--- src/rtl/dm_access_arbiter.sv ---
`default_nettype none
// ============================================================================
// Module      : dm_access_arbiter
// Description : Round-robin arbiter sharing a single-port data memory between
//               a CPU port (m0) and a debug/DMA port (m1), with bounded lock.
// Revision    : 1.0  initial release
// ============================================================================
module dm_access_arbiter #(
   parameter int ADDR_W   = 5,
   parameter int DATA_W   = 32,
   parameter int LOCK_MAX = 8
) (
   input  logic              clk,
   input  logic              reset,
   input  logic              m0_req,
   input  logic              m0_we,
   input  logic [ADDR_W-1:0] m0_addr,
   input  logic [DATA_W-1:0] m0_wd,
   input  logic              m0_lock,
   output logic              m0_gnt,
   output logic              m0_rvalid,
   output logic [DATA_W-1:0] m0_rd,
   input  logic              m1_req,
   input  logic              m1_we,
   input  logic [ADDR_W-1:0] m1_addr,
   input  logic [DATA_W-1:0] m1_wd,
   input  logic              m1_lock,
   output logic              m1_gnt,
   output logic              m1_rvalid,
   output logic [DATA_W-1:0] m1_rd,
   output logic [ADDR_W-1:0] dm_addr,
   output logic [DATA_W-1:0] dm_wd,
   output logic              dm_we,
   input  logic [DATA_W-1:0] dm_rd,
   output logic              lock_timeout
);
   localparam int              CNT_W      = $clog2(LOCK_MAX);
   localparam logic [CNT_W-1:0] C_CNT_LAST = CNT_W'(LOCK_MAX - 1);

   typedef enum logic [1:0] {
      IDLE  = 2'd0,
      LOCK0 = 2'd1,
      LOCK1 = 2'd2
   } state_t;

   state_t            state_q, state_d;
   logic              rr_ptr_q, rr_ptr_d;
   logic [CNT_W-1:0]  lock_cnt_q, lock_cnt_d;
   logic              lock_timeout_q, lock_timeout_d;
   logic              m0_rvalid_q, m0_rvalid_d;
   logic              m1_rvalid_q, m1_rvalid_d;
   logic [DATA_W-1:0] m0_rd_q, m0_rd_d;
   logic [DATA_W-1:0] m1_rd_q, m1_rd_d;
   logic              w_gnt0, w_gnt1;
   logic              w_rel;

   // Grants are gated by reset so nothing reaches the memory while it is held.
   always_comb begin
      w_gnt0 = 1'b0;
      w_gnt1 = 1'b0;
      if (!reset) begin
         case (state_q)
            IDLE: begin
               w_gnt0 = m0_req & (~m1_req | ~rr_ptr_q);
               w_gnt1 = m1_req & (~m0_req |  rr_ptr_q);
            end
            LOCK0:   w_gnt0 = m0_req;
            LOCK1:   w_gnt1 = m1_req;
            default: ;
         endcase
      end
   end

   always_comb begin
      dm_addr = '0;
      dm_wd   = '0;
      dm_we   = 1'b0;
      if (w_gnt0) begin
         dm_addr = m0_addr;
         dm_wd   = m0_wd;
         dm_we   = m0_we;
      end else if (w_gnt1) begin
         dm_addr = m1_addr;
         dm_wd   = m1_wd;
         dm_we   = m1_we;
      end
   end

   always_comb begin
      state_d        = state_q;
      rr_ptr_d       = rr_ptr_q;
      lock_cnt_d     = lock_cnt_q;
      lock_timeout_d = 1'b0;
      m0_rvalid_d    = w_gnt0 & ~m0_we;
      m1_rvalid_d    = w_gnt1 & ~m1_we;
      m0_rd_d        = m0_rvalid_d ? dm_rd : m0_rd_q;
      m1_rd_d        = m1_rvalid_d ? dm_rd : m1_rd_q;
      w_rel          = 1'b0;
      case (state_q)
         IDLE: begin
            if (w_gnt0) begin
               if (m0_lock) begin
                  state_d    = LOCK0;
                  lock_cnt_d = '0;
               end else begin
                  rr_ptr_d = 1'b1;
               end
            end else if (w_gnt1) begin
               if (m1_lock) begin
                  state_d    = LOCK1;
                  lock_cnt_d = '0;
               end else begin
                  rr_ptr_d = 1'b0;
               end
            end
         end
         LOCK0, LOCK1: begin
            w_rel = (state_q == LOCK0) ? (w_gnt0 & ~m0_lock) : (w_gnt1 & ~m1_lock);
            // A release coinciding with expiry counts as a clean release.
            if (w_rel || (lock_cnt_q == C_CNT_LAST)) begin
               state_d        = IDLE;
               rr_ptr_d       = (state_q == LOCK0);
               lock_timeout_d = ~w_rel;
            end else begin
               lock_cnt_d = lock_cnt_q + 1'b1;
            end
         end
         default: state_d = IDLE;
      endcase
   end

   always_ff @(posedge clk or posedge reset) begin
      if (reset) begin
         state_q        <= IDLE;
         rr_ptr_q       <= 1'b0;
         lock_cnt_q     <= '0;
         lock_timeout_q <= 1'b0;
         m0_rvalid_q    <= 1'b0;
         m1_rvalid_q    <= 1'b0;
         m0_rd_q        <= '0;
         m1_rd_q        <= '0;
      end else begin
         state_q        <= state_d;
         rr_ptr_q       <= rr_ptr_d;
         lock_cnt_q     <= lock_cnt_d;
         lock_timeout_q <= lock_timeout_d;
         m0_rvalid_q    <= m0_rvalid_d;
         m1_rvalid_q    <= m1_rvalid_d;
         m0_rd_q        <= m0_rd_d;
         m1_rd_q        <= m1_rd_d;
      end
   end

   assign m0_gnt       = w_gnt0;
   assign m1_gnt       = w_gnt1;
   assign m0_rvalid    = m0_rvalid_q;
   assign m1_rvalid    = m1_rvalid_q;
   assign m0_rd        = m0_rd_q;
   assign m1_rd        = m1_rd_q;
   assign lock_timeout = lock_timeout_q;

endmodule
`default_nettype wire

--- config.mk ---
export PLATFORM = ihp-sg13g2
export DESIGN_NAME = dm_access_arbiter
export DESIGN_NICKNAME = d
export VERILOG_FILES = /design/src/rtl/dm_access_arbiter.sv
export SDC_FILE = /design/constraint.sdc
export NUM_CORES = 1
export LEC_CHECK = 0
export BUFFER_PORTS_ARGS = -buffer_cell sg13g2_buf_2
export CELL_PAD_IN_SITES_DETAIL_PLACEMENT = 1
export CELL_PAD_IN_SITES_GLOBAL_PLACEMENT = 1
export CORE_MARGIN = 25
export CORE_UTILIZATION = 35
export DETAILED_ROUTE_END_ITERATION = 10
export PLACE_DENSITY = 0.81
export SKIP_CTS_REPAIR_TIMING = 1
export SYNTH_ARGS = -nofsm -noshare
export SYNTH_HDL_FRONTEND = slang
export SYNTH_SLANG_ARGS = --single-unit
--- constraint.sdc ---
create_clock -name clk -period 2.3 [get_ports clk]
set_input_delay 0.46 -clock clk [delete_from_list [all_inputs] [get_ports clk]]
set_output_delay 0.46 -clock clk [all_outputs]
set_load 0.005 [all_outputs]
==> results of run 1 <==
## worst max-delay path by stage
stage          startpoint            end  slack [ns]  cells past startpoint
3_5_place_dp       m0_req      dm_wd[29]        0.30                      9
2_1_floorplan       reset  lock_cnt_q[0]        0.36                      1
6_report       state_q[0]     dm_addr[1]        0.28                      9
4_1_cts        state_q[1]       dm_wd[0]        0.18                      9
3_3_place_gp       m0_req     dm_addr[0]        0.41                      9
5_1_grt        state_q[0]     dm_addr[1]        0.10                      9
## cells by family (layout without fill, tap and decap cells)
group	count (synthesis)	count (layout)	share of synthesized area, %
flops	73	73	58.0
mux	64	64	18.8
buf+inv	62	328	7.97
compound gates	53	53	9.36
simple gates	36	36	5.59
xor+xnor	1	1	0.235
## layout make-up
| type | instances | area share (%) |
|---|---|---|
| repair buffers | 259 | 26.7 |
| clock inverters | 7 | 0.439 |
| inverters | 45 | 2.89 |
| flip-flops and latches | 73 | 41.2 |
| multi-input cells | 154 | 24.2 |
| clock buffers | 17 | 4.52 |
## state kept, by name, indices dropped and copies added (netlist names)
signal        cells
lock_cnt_q        3
lock_timeout      1
m0_rd            32
m0_rvalid         1
m1_rd            32
m1_rvalid         1
rr_ptr_q          1
state_q           2
## stage by stage
| stage | setup slack [ns] | cells | power (W) |
|---|---|---|---|
| after floorplan | 0.361 | 289 | 0.00319 |
| after global placement | 0.406 | 527 | 0.00389 |
| after detailed placement | 0.304 | 529 | 0.00396 |
| after CTS | 0.181 | 553 | 0.00484 |
| after global routing | 0.102 | 555 | 0.00504 |
| final | 0.275 | 555 | 0.00479 |
## cells in the mapped netlist
library cell   n  area (um2)
nand2b_1       2        18.1
inv_4          1        10.9
a21oi_1        4        36.3
nor2b_2        1        12.7
a221oi_1       5        72.6
mux2_1        64        1160
nand2_2        1        10.9
nor2_1         6        43.5
nor2b_1        2        18.1
and2_1         1        9.07
nand3b_1       3        38.1
nand2_1        6        43.5
and3_1         2        25.4
buf_4          2        29.0
nand3_1        4        36.3
a22oi_1       39         423
nor4_1         1        10.9
xnor2_1        1        14.5
dfrbpq_1      73        3580
inv_1         44         240
nand4_1        3        32.7
buf_1          6        43.5
nor2_2         2        21.8
o21ai_1        5        45.4
nor3_1         1        9.07
buf_2          3        27.2
buf_8          6         142
nand2b_2       1        14.5
## power by group
part	switching, W	internal, W
Sequential	0.000219	0.00247
Clock	0.000332	0.000532
Combinational	0.000524	0.000714
## metal layers
metal / wire length (um) / global-route usage, % / vias up / share of wire (%)
Metal1: - / - / 1597 / -
Metal2: 9350 / 17.4 / 1427 / 47
Metal3: 10600 / 14.9 / 15 / 53
Metal4: 64 / 0 / 0 / 0.32
Metal5: 0 / 0 / - / 0
## worst register-to-register path: stages (launching register included)
cell	delay, ns
dfrbpq_1	0.23
nand2b_1	0.14
nor2_2	0.08
nand2_2	0.08
nor2_2	0.24
buf_8	0.17
buf_1	0.17
mux2_1	0.20
==> summary.txt, run 1 <==
Power
  – Pleak: 524 nW
  – PwrDens: 552 mW/mm2
  – Peak VDD IR: 3.11 mV

Detailed routing
  – Routed WL: 20.0 mm
  – Routed via count: 3,039
  – Drt first pass iters: 4
  – Vias per inst: 5.48
  – Routed length per instance: 36.1 um
  – Initial DRC count: 154
  – DRC: 0
  – Routed Antenna Nets: 0

Setup path
  – R2R Path End: m1_rd[4]
  – R2R Setup Slk: 0.88 ns
  – Worst Reg2Reg Path Length in Cells: 7
  – Most used cell, CP: inv_1
  – Largest stage delay, worst path: 0.23 ns
  – Critical path launch point type: flip-flop
  – CP delay by family, top: buffers and inverters
  – Crit path capture type: output port
  – Buffers and inverters on the worst path: 5
  – Critical path cell sequence: nand2b_1 > nor2_2 > nand2_2 > inv_1 > buf_4 > buf_1 > a22oi_1 > inv_1 > buf_2
  – CP arrival: 1.56 ns
  – Critical R2R Launch: state_q[0]
  – Critical path's slowest cell: dfrbpq_1
  – CP Class: flip-flop to output port
  – Worst EP required: 1.84 ns
  – Critical Path Fanout Max: 8

Min path
  – Class of the worst hold path: flip-flop to flip-flop
  – Min-delay src: m1_rd[20]
  – Hold path cells: 1
  – Hold Path End: m1_rd[20]

Place
  – Post-DP HPWL: 17.0 mm
  – RD Place Congestion: 0.648
  – Placed cell areas: 0.00823 mm2
  – Number of port buffers: 220

Timing
  – Fin crit period: 2.02 ns
  – Max-fanout violation count: 1
  – Setup TNS: 0 ns
  – Ratio of final minimum period to clock period: 88.0%
  – Slew headroom: 87.5%
  – Max Freq: 0.494 GHz
  – Hold slack: 0.316 ns
  – Unrepaired setup endpoints after global routing: no
  – Slew at the pin closest to its max-slew limit: 0.314 ns
  – Final Skew: 0.00314 ns
  – Endpoints failing setup: 0
  – Final hold vios: 0
  – Max-slew violations: 0

Die
  – Die X: 183 um
  – FP Rows: 34
  – Die height: 183 um
  – Num tapcells: 0
  – Die area: 0.0334 mm2
  – Core Footprint: 0.0170 mm2
  – # IOs: 221
  – Initial Utilization: 36.4%

Run status
  – Failing checks: max-fanout violations
  – Outcome: complete, but fails checks

Clock tree
  – Clock Latency Late Sink: 0.33 ns
  – CTS tree: done
  – CTS Sinks: 73
  – H-tree depth: 4
  – Root buffer cell: buf_4
  – Clk pin slew, worst setup/hold paths: 0.03 ns
  – CTS Buf Count: 17
  – CTS Buffer Depth: 2

Synth
  – Sequential fraction of the synthesis area: 58.0%
  – Cell area after synthesis: 0.00617 mm2
  – Yosys reg bits: 73
  – Mapped Avg Cell Area: 21.3 um2
  – Synthesis Warnings: 1
  – Net count after synthesis: 403
  – Synth Instances: 289
  – Distinct cells, synth: 28

Global routing
  – First-pass GRT wire length: 28.8 mm
  – Gr ovfl total: 0
  – Largest net degree at the start of global routing: 17
  – Initial antenna violation count: 0
  – GRT Overall Usage: 8.03%
  – Vias in the first global route: 3,574

Cells and area
  – Synth-to-Final Area Change: 40.7%
  – Area of the multi-input gates: 0.00210 mm2
  – Layout Nets: 664
  – Util after Layout: 51.1%
  – Register area: 0.00358 mm2
  – Fillcell total: 1,156
  – Post-route cell area: 0.00868 mm2
  – Most frequent cells in the layout: buf_2 (222), dfrbpq_1 (73), mux2_1 (64), inv_1 (51), a22oi_1 (39)
  – Commonest non-fill, non-tap cell in the layout: buf_2
  – # diodes: 0
  – Share of layout cells above drive strength 1: 44.9%

Job
  – Max cap viols: 0
(Power assumes the default switching activity.)
==> run 2, diff against run 1 <==
--- a/config.mk
+++ b/config.mk
@@ -5,13 +5,14 @@
 export SDC_FILE = /design/constraint.sdc
 export NUM_CORES = 1
 export LEC_CHECK = 0
-export BUFFER_PORTS_ARGS = -buffer_cell sg13g2_buf_2
+export BUFFER_PORTS_ARGS = -buffer_cell sg13g2_buf_4
 export CELL_PAD_IN_SITES_DETAIL_PLACEMENT = 1
 export CELL_PAD_IN_SITES_GLOBAL_PLACEMENT = 1
 export CORE_MARGIN = 25
 export CORE_UTILIZATION = 35
 export DETAILED_ROUTE_END_ITERATION = 10
 export PLACE_DENSITY = 0.81
+export RECOVER_POWER = 100
 export SKIP_CTS_REPAIR_TIMING = 1
 export SYNTH_ARGS = -nofsm -noshare
 export SYNTH_HDL_FRONTEND = slang
==> summary.txt, run 2 (synthesized netlist as in run 1, its figures left out) <==
Timing
  – Final Skew: 0.00324 ns (was 0.00314 ns)
  – Max-slew violations: 0 (unchanged)
  – Max Freq: 0.466 GHz (was 0.494 GHz)
  – Slew at the pin closest to its max-slew limit: 0.514 ns (was 0.314 ns)
  – Final hold vios: 0 (unchanged)
  – Endpoints failing setup: 0 (unchanged)
  – Slew headroom: 79.5% (was 87.5%)
  – Unrepaired setup endpoints after global routing: no (unchanged)
  – Fin crit period: 2.15 ns (was 2.02 ns)
  – Setup WS post-layout: 0.152 ns (was 0.275 ns)
  – Max-fanout violation count: 1 (unchanged)
  – Setup TNS: 0 ns (unchanged)
  – Ratio of final minimum period to clock period: 93.4% (was 88.0%)

Place
  – RD Place Congestion: 0.642 (was 0.648)
  – Post-DP HPWL: 17.7 mm (was 17.0 mm)
  – Placed cell areas: 0.00940 mm2 (was 0.00823 mm2)
  – DP Worst Slack: 0.322 ns (was 0.304 ns)
  – Number of port buffers: 220 (unchanged)

Detailed routing
  – Wl on Metal2: 9.02 mm (was 9.35 mm)
  – WL Metal4: 141 um (was 64 um)
  – DRC: 0 (unchanged)
  – Drt first pass iters: 4 (unchanged)
  – Initial DRC count: 107 (was 154)
  – Routed via count: 3,068 (was 3,039)
  – Routed Antenna Nets: 0 (unchanged)
  – Vias per inst: 5.56 (was 5.48)
  – WL Metal3: 11.4 mm (was 10.6 mm)
  – Routed length per instance: 37.3 um (was 36.1 um)
  – Routed WL: 20.6 mm (was 20.0 mm)

Global routing
  – GRT Overall Usage: 8.37% (was 8.03%)
  – Vias in the first global route: 3,517 (was 3,574)
  – First-pass GRT wire length: 29.6 mm (was 28.8 mm)
  – Gr ovfl total: 0 (unchanged)
  – Largest net degree at the start of global routing: 17 (unchanged)
  – Initial antenna violation count: 0 (unchanged)

Cells and area
  – # diodes: 0 (unchanged)
  – Fillcell total: 1,061 (was 1,156)
  – Layout Nets: 661 (was 664)
  – Util after Layout: 57.1% (was 51.1%)
  – Post-route cell area: 0.00969 mm2 (was 0.00868 mm2)
  – Most frequent cells in the layout: buf_4 (121), dfrbpq_1 (73), dlygate4sd2_1 (71), mux2_1 (64), buf_1 (52) (was buf_2 (222), dfrbpq_1 (73), mux2_1 (64), inv_1 (51), a22oi_1 (39))
  – Share of layout cells above drive strength 1: 25.5% (was 44.9%)
  – Synth-to-Final Area Change: 57.0% (was 40.7%)
  – Commonest non-fill, non-tap cell in the layout: buf_4 (was buf_2)

Setup path
  – Worst Reg2Reg Path Length in Cells: 7 (unchanged)
  – Critical path launch point type: flip-flop (unchanged)
  – CP Class: flip-flop to output port (unchanged)
  – Crit path capture type: output port (unchanged)
  – R2R Setup Slk: 0.41 ns (was 0.88 ns)
  – R2R Path End: m1_rd[18] (was m1_rd[4])
  – CP endpoint: dm_addr[0] (was dm_addr[1])
  – Worst setup path startpoint: state_q[1] (was state_q[0])
  – Critical Path Fanout Max: 8 (unchanged)
  – Critical R2R Launch: state_q[1] (was state_q[0])
  – Worst EP required: 1.84 ns (about the same)
  – CP arrival: 1.69 ns (was 1.56 ns)

Power
  – Clock power share: 17.8% (was 18.0%)
  – Logic pwr share: 28.1% (was 25.9%)
  – Switching Fraction: 21.6% (was 22.4%)
  – PwrDens: 507 mW/mm2 (was 552 mW/mm2)
  – Switching Power: 0.00106 W (was 0.00107 W)
  – P_int: 0.00385 W (was 0.00371 W)
  – Peak VDD IR: 4.23 mV (was 3.11 mV)
  – Pleak: 477 nW (was 524 nW)
  – Power share of the sequential group: 54.2% (was 56.1%)

Min path
  – Class of the worst hold path: flip-flop to flip-flop (unchanged)

Die
  – # IOs: 221 (unchanged)
  – Num tapcells: 0 (unchanged)
  – FP Rows: 34 (unchanged)
  – Core Footprint: 0.0170 mm2 (unchanged)
  – Initial Utilization: 36.4% (unchanged)
  – Die area: 0.0334 mm2 (unchanged)
  – Die X: 183 um (unchanged)
  – Die height: 183 um (unchanged)

Clock tree
  – CTS tree: done (unchanged)
  – CTS Buffer Depth: 2 (unchanged)
  – CTS Buf Count: 17 (unchanged)
  – Clk pin slew, worst setup/hold paths: 0.04 ns (was 0.03 ns)
  – Root buffer cell: buf_4 (unchanged)
  – H-tree depth: 4 (unchanged)
  – Clock Latency Late Sink: 0.33 ns (about the same)
  – CTS Sinks: 73 (unchanged)

Run status
  – Failing checks: max-fanout violations (unchanged)
  – Outcome: complete, but fails checks (unchanged)

Job
  – Max cap viols: 0 (unchanged)
run 2: cell types whose count changed in the layout (fill, tap and decap cells not counted), sizes merged:
cell	change
dlygate4sd2	+71
dlygate4sd1	+13
buf	-87
run 2: how the worst min path moves through the flow:
stage               from         to  slack [ns]  depth (start not counted)
2_1_floorplan   rr_ptr_q   rr_ptr_q        0.28                          2
3_3_place_gp   m1_rd[29]  m1_rd[29]        0.31                          1
3_5_place_dp    m1_rd[3]   m1_rd[3]        0.31                          1
4_1_cts        dm_rd[14]  m1_rd[14]        0.31                          2
5_1_grt        dm_rd[19]  m1_rd[19]        0.29                          2
6_report        m0_rd[4]   m0_rd[4]        0.31                          1
run 2: metrics by stage:
step                      std cells  total power [W]  hold WS (ns)
after floorplan                 289          0.00319         0.285
after global placement          528          0.00423         0.311
after detailed placement        528          0.00428         0.312
after CTS                       552          0.00517         0.308
after global routing            552          0.00516         0.292
final                           552          0.00491         0.313
run 2: cell type report:
type / instances / area (um2) / share of cell area [%]
clock inverter: 7 / 38.1 / 0.393
timing repair buffer: 256 / 3340 / 34.5
multi-input combinational: 154 / 2090 / 21.6
sequential: 73 / 3580 / 36.9
inverter: 45 / 250 / 2.59
clock buffer: 17 / 392 / 4.05
run 2: per-layer routing:
metal   part of all wire [%]  global-route usage [%]  vias to the layer above
Metal3                    55                    16.0                       22
Metal1                     -                       -                     1598
Metal5                     0                       0                        -
Metal4                  0.68                   0.120                        0
Metal2                    44                    17.4                     1448
run 2: power groups by stage:
stage                     clock (W)  sequential (W)  combinational (W)
after floorplan                   0         0.00266           0.000530
after global placement            0         0.00270            0.00152
after detailed placement          0         0.00272            0.00156
after CTS                  0.000893         0.00271            0.00157
after global routing       0.000951         0.00271            0.00151
final                      0.000872         0.00266            0.00138
run 2: worst max-delay path, stage by stage (launching register included):
cell and delay [ns]:
dfrbpq_1 0.26, inv_4 0.06, nand3b_1 0.26, nand2_2 0.09, inv_1 0.11, buf_4 0.12
buf_1 0.15, a22oi_1 0.11, inv_1 0.04, dlygate4sd1_1 0.16
==> run 3, diff against run 2 <==
--- a/config.mk
+++ b/config.mk
@@ -5,12 +5,13 @@
 export SDC_FILE = /design/constraint.sdc
 export NUM_CORES = 1
 export LEC_CHECK = 0
-export BUFFER_PORTS_ARGS = -buffer_cell sg13g2_buf_4
+export BUFFER_PORTS_ARGS = -buffer_cell sg13g2_buf_2
 export CELL_PAD_IN_SITES_DETAIL_PLACEMENT = 1
 export CELL_PAD_IN_SITES_GLOBAL_PLACEMENT = 1
 export CORE_MARGIN = 25
 export CORE_UTILIZATION = 35
 export DETAILED_ROUTE_END_ITERATION = 10
+export GPL_TIMING_DRIVEN = 1
 export PLACE_DENSITY = 0.81
 export RECOVER_POWER = 100
 export SKIP_CTS_REPAIR_TIMING = 1
==> summary.txt, run 3 (synthesized netlist as in run 1, its figures left out) <==
Run status
  – Outcome: complete, but fails checks (unchanged)
  – Failing checks: max-fanout violations (unchanged)

Setup path
  – Critical R2R Launch: state_q[1] (unchanged)
  – Most used cell, CP: inv_1 (unchanged)
  – CP delay by family, top: buffers and inverters (unchanged)
  – Critical Path Fanout Max: 8 (unchanged)
  – R2R Path End: m1_rd[26] (was m1_rd[18])
  – R2R Setup Slk: 0.41 ns (about the same)
  – Worst EP required: 1.84 ns (about the same)
  – Critical path launch point type: flip-flop (unchanged)
  – Critical path depth: 9 (unchanged)
  – Crit path capture type: output port (unchanged)
  – Largest stage delay, worst path: 0.27 ns (was 0.26 ns)
  – Critical path's slowest cell: dfrbpq_1 (unchanged)
  – Worst Reg2Reg Path Length in Cells: 7 (unchanged)
  – Buffers and inverters on the worst path: 6 (unchanged)
  – CP arrival: 1.62 ns (was 1.69 ns)
  – Critical path cell sequence: inv_1 > nand3b_1 > nand2_2 > inv_1 > buf_4 > buf_1 > a22oi_1 > inv_1 > buf_1 (was inv_4 > nand3b_1 > nand2_2 > inv_1 > buf_4 > buf_1 > a22oi_1 > inv_1 > dlygate4sd1_1)
  – CP Class: flip-flop to output port (unchanged)

Global routing
  – First-pass GRT wire length: 28.8 mm (was 29.6 mm)
  – Initial antenna violation count: 0 (unchanged)
  – Largest net degree at the start of global routing: 17 (unchanged)
  – Gr ovfl total: 0 (unchanged)
  – Vias in the first global route: 3,574 (was 3,517)
  – GRT Overall Usage: 8.03% (was 8.37%)

Timing
  – Setup TNS: 0 ns (unchanged)
  – Final Skew: 0.00290 ns (was 0.00324 ns)
  – Max Freq: 0.481 GHz (was 0.466 GHz)
  – Ratio of final minimum period to clock period: 90.4% (was 93.4%)
  – Unrepaired setup endpoints after global routing: no (unchanged)
  – Endpoints failing setup: 0 (unchanged)
  – Slew at the pin closest to its max-slew limit: 0.492 ns (was 0.514 ns)
  – Max-slew violations: 0 (unchanged)
  – Final hold vios: 0 (unchanged)
  – Max-fanout violation count: 1 (unchanged)
  – Fin crit period: 2.08 ns (was 2.15 ns)
  – Slew headroom: 80.4% (was 79.5%)

Cells and area
  – Util after Layout: 49.8% (was 57.1%)
  – # diodes: 0 (unchanged)
  – Non-Filler Instances: 555 (was 552)
  – Layout Nets: 664 (was 661)
  – Post-route cell area: 0.00844 mm2 (was 0.00969 mm2)
  – Share of layout cells above drive strength 1: 24.5% (was 25.5%)
  – Commonest non-fill, non-tap cell in the layout: buf_1 (was buf_4)
  – Most frequent cells in the layout: buf_1 (142), buf_2 (115), dfrbpq_1 (73), mux2_1 (64), inv_1 (52) (was buf_4 (121), dfrbpq_1 (73), dlygate4sd2_1 (71), mux2_1 (64), buf_1 (52))
  – Synth-to-Final Area Change: 36.9% (was 57.0%)

Min path
  – Min-delay src: m1_rd[20] (was m0_rd[4])
  – Hold Path End: m1_rd[20] (was m0_rd[4])
  – Class of the worst hold path: flip-flop to flip-flop (unchanged)
  – Hold path cells: 1 (unchanged)

Clock tree
  – Root buffer cell: buf_4 (unchanged)
  – Clk pin slew, worst setup/hold paths: 0.03 ns (was 0.04 ns)
  – Clock Latency Late Sink: 0.33 ns (about the same)
  – CTS Sinks: 73 (unchanged)
  – H-tree depth: 4 (unchanged)
  – CTS Buffer Depth: 2 (unchanged)
  – CTS Buf Count: 17 (unchanged)
  – CTS tree: done (unchanged)

Job
  – Max cap viols: 0 (unchanged)

Detailed routing
  – Routed via count: 3,068 (unchanged)
  – Routed WL: 19.9 mm (was 20.6 mm)
  – Vias per inst: 5.53 (was 5.56)
  – Routed length per instance: 35.9 um (was 37.3 um)
  – Routed Antenna Nets: 0 (unchanged)
  – Initial DRC count: 130 (was 107)
  – DRC: 0 (unchanged)
  – Drt first pass iters: 4 (unchanged)

Place
  – Number of port buffers: 220 (unchanged)
  – Post-DP HPWL: 17.0 mm (was 17.7 mm)
  – RD Place Congestion: 0.648 (was 0.642)
  – Placed cell count: 529 (was 528)
  – Placed cell areas: 0.00823 mm2 (was 0.00940 mm2)

Power
  – Power share of the sequential group: 57.6% (was 54.2%)
  – Pleak: 528 nW (was 477 nW)
  – Peak VDD IR: 3.88 mV (was 4.23 mV)
  – PwrDens: 551 mW/mm2 (was 507 mW/mm2)
  – Total power: 0.00465 W (was 0.00491 W)
  – Logic pwr share: 23.8% (was 28.1%)
  – Switching Fraction: 22.8% (was 21.6%)
  – P_int: 0.00359 W (was 0.00385 W)
  – Switching Power: 0.00106 W (about the same)
  – Clock power share: 18.6% (was 17.8%)

Die
  – Die area: 0.0334 mm2 (unchanged)
  – # IOs: 221 (unchanged)
  – Die height: 183 um (unchanged)
  – Core Footprint: 0.0170 mm2 (unchanged)
  – Num tapcells: 0 (unchanged)
  – Die X: 183 um (unchanged)
  – Initial Utilization: 36.4% (unchanged)
  – FP Rows: 34 (unchanged)
run 3: power groups by stage:
stage	clock network (W)	logic [W]	registers (W)
after CTS	0.000887	0.00126	0.00269
after floorplan	0	0.000530	0.00266
after global routing	0.000939	0.00124	0.00272
final	0.000867	0.00111	0.00268
after global placement	0	0.00121	0.00268
after detailed placement	0	0.00125	0.00270
run 3: final cells by class:
type	instances	area, um2
flip-flops and latches	73	3580
inverters	45	245
repair buffers	259	2100
clock buffers	17	392
multi-input cells	154	2090
clock inverters	7	38.1
fillers	1197	8520
run 3: how the worst max path moves through the flow:
| stage | slack, ns | end | start |
|---|---|---|---|
| floorplan | 0.36 | lock_cnt_q[0] | reset |
| global placement | 0.41 | dm_addr[0] | m0_req |
| detailed placement | 0.30 | dm_wd[29] | m0_req |
| CTS | 0.18 | dm_wd[0] | state_q[1] |
| global route | 0.06 | dm_addr[1] | state_q[1] |
| finish | 0.22 | dm_wd[0] | state_q[1] |
run 3: layer usage:
layer   vias up  track usage [%]  routed length, um
Metal3       20             14.9              10600
Metal4        2                0                 74
Metal5        -                0                  7
Metal1     1596                -                  -
Metal2     1450             17.4               9240
run 3: worst reg2reg max path: cells and delay by family (launching register included):
family / cells / stage delay, ns
buffers and inverters: 3 / 0.72
AND/OR/NAND/NOR: 3 / 0.56
flip-flops: 1 / 0.27
multiplexers: 1 / 0.23
run 3: stage by stage:
stage / worst slack, ns / hold WS (ns)
3_3_place_gp: 0.406 / 0.308
2_1_floorplan: 0.361 / 0.285
4_1_cts: 0.181 / 0.317
5_1_grt: 0.0600 / 0.296
3_5_place_dp: 0.304 / 0.310
6_report: 0.220 / 0.314
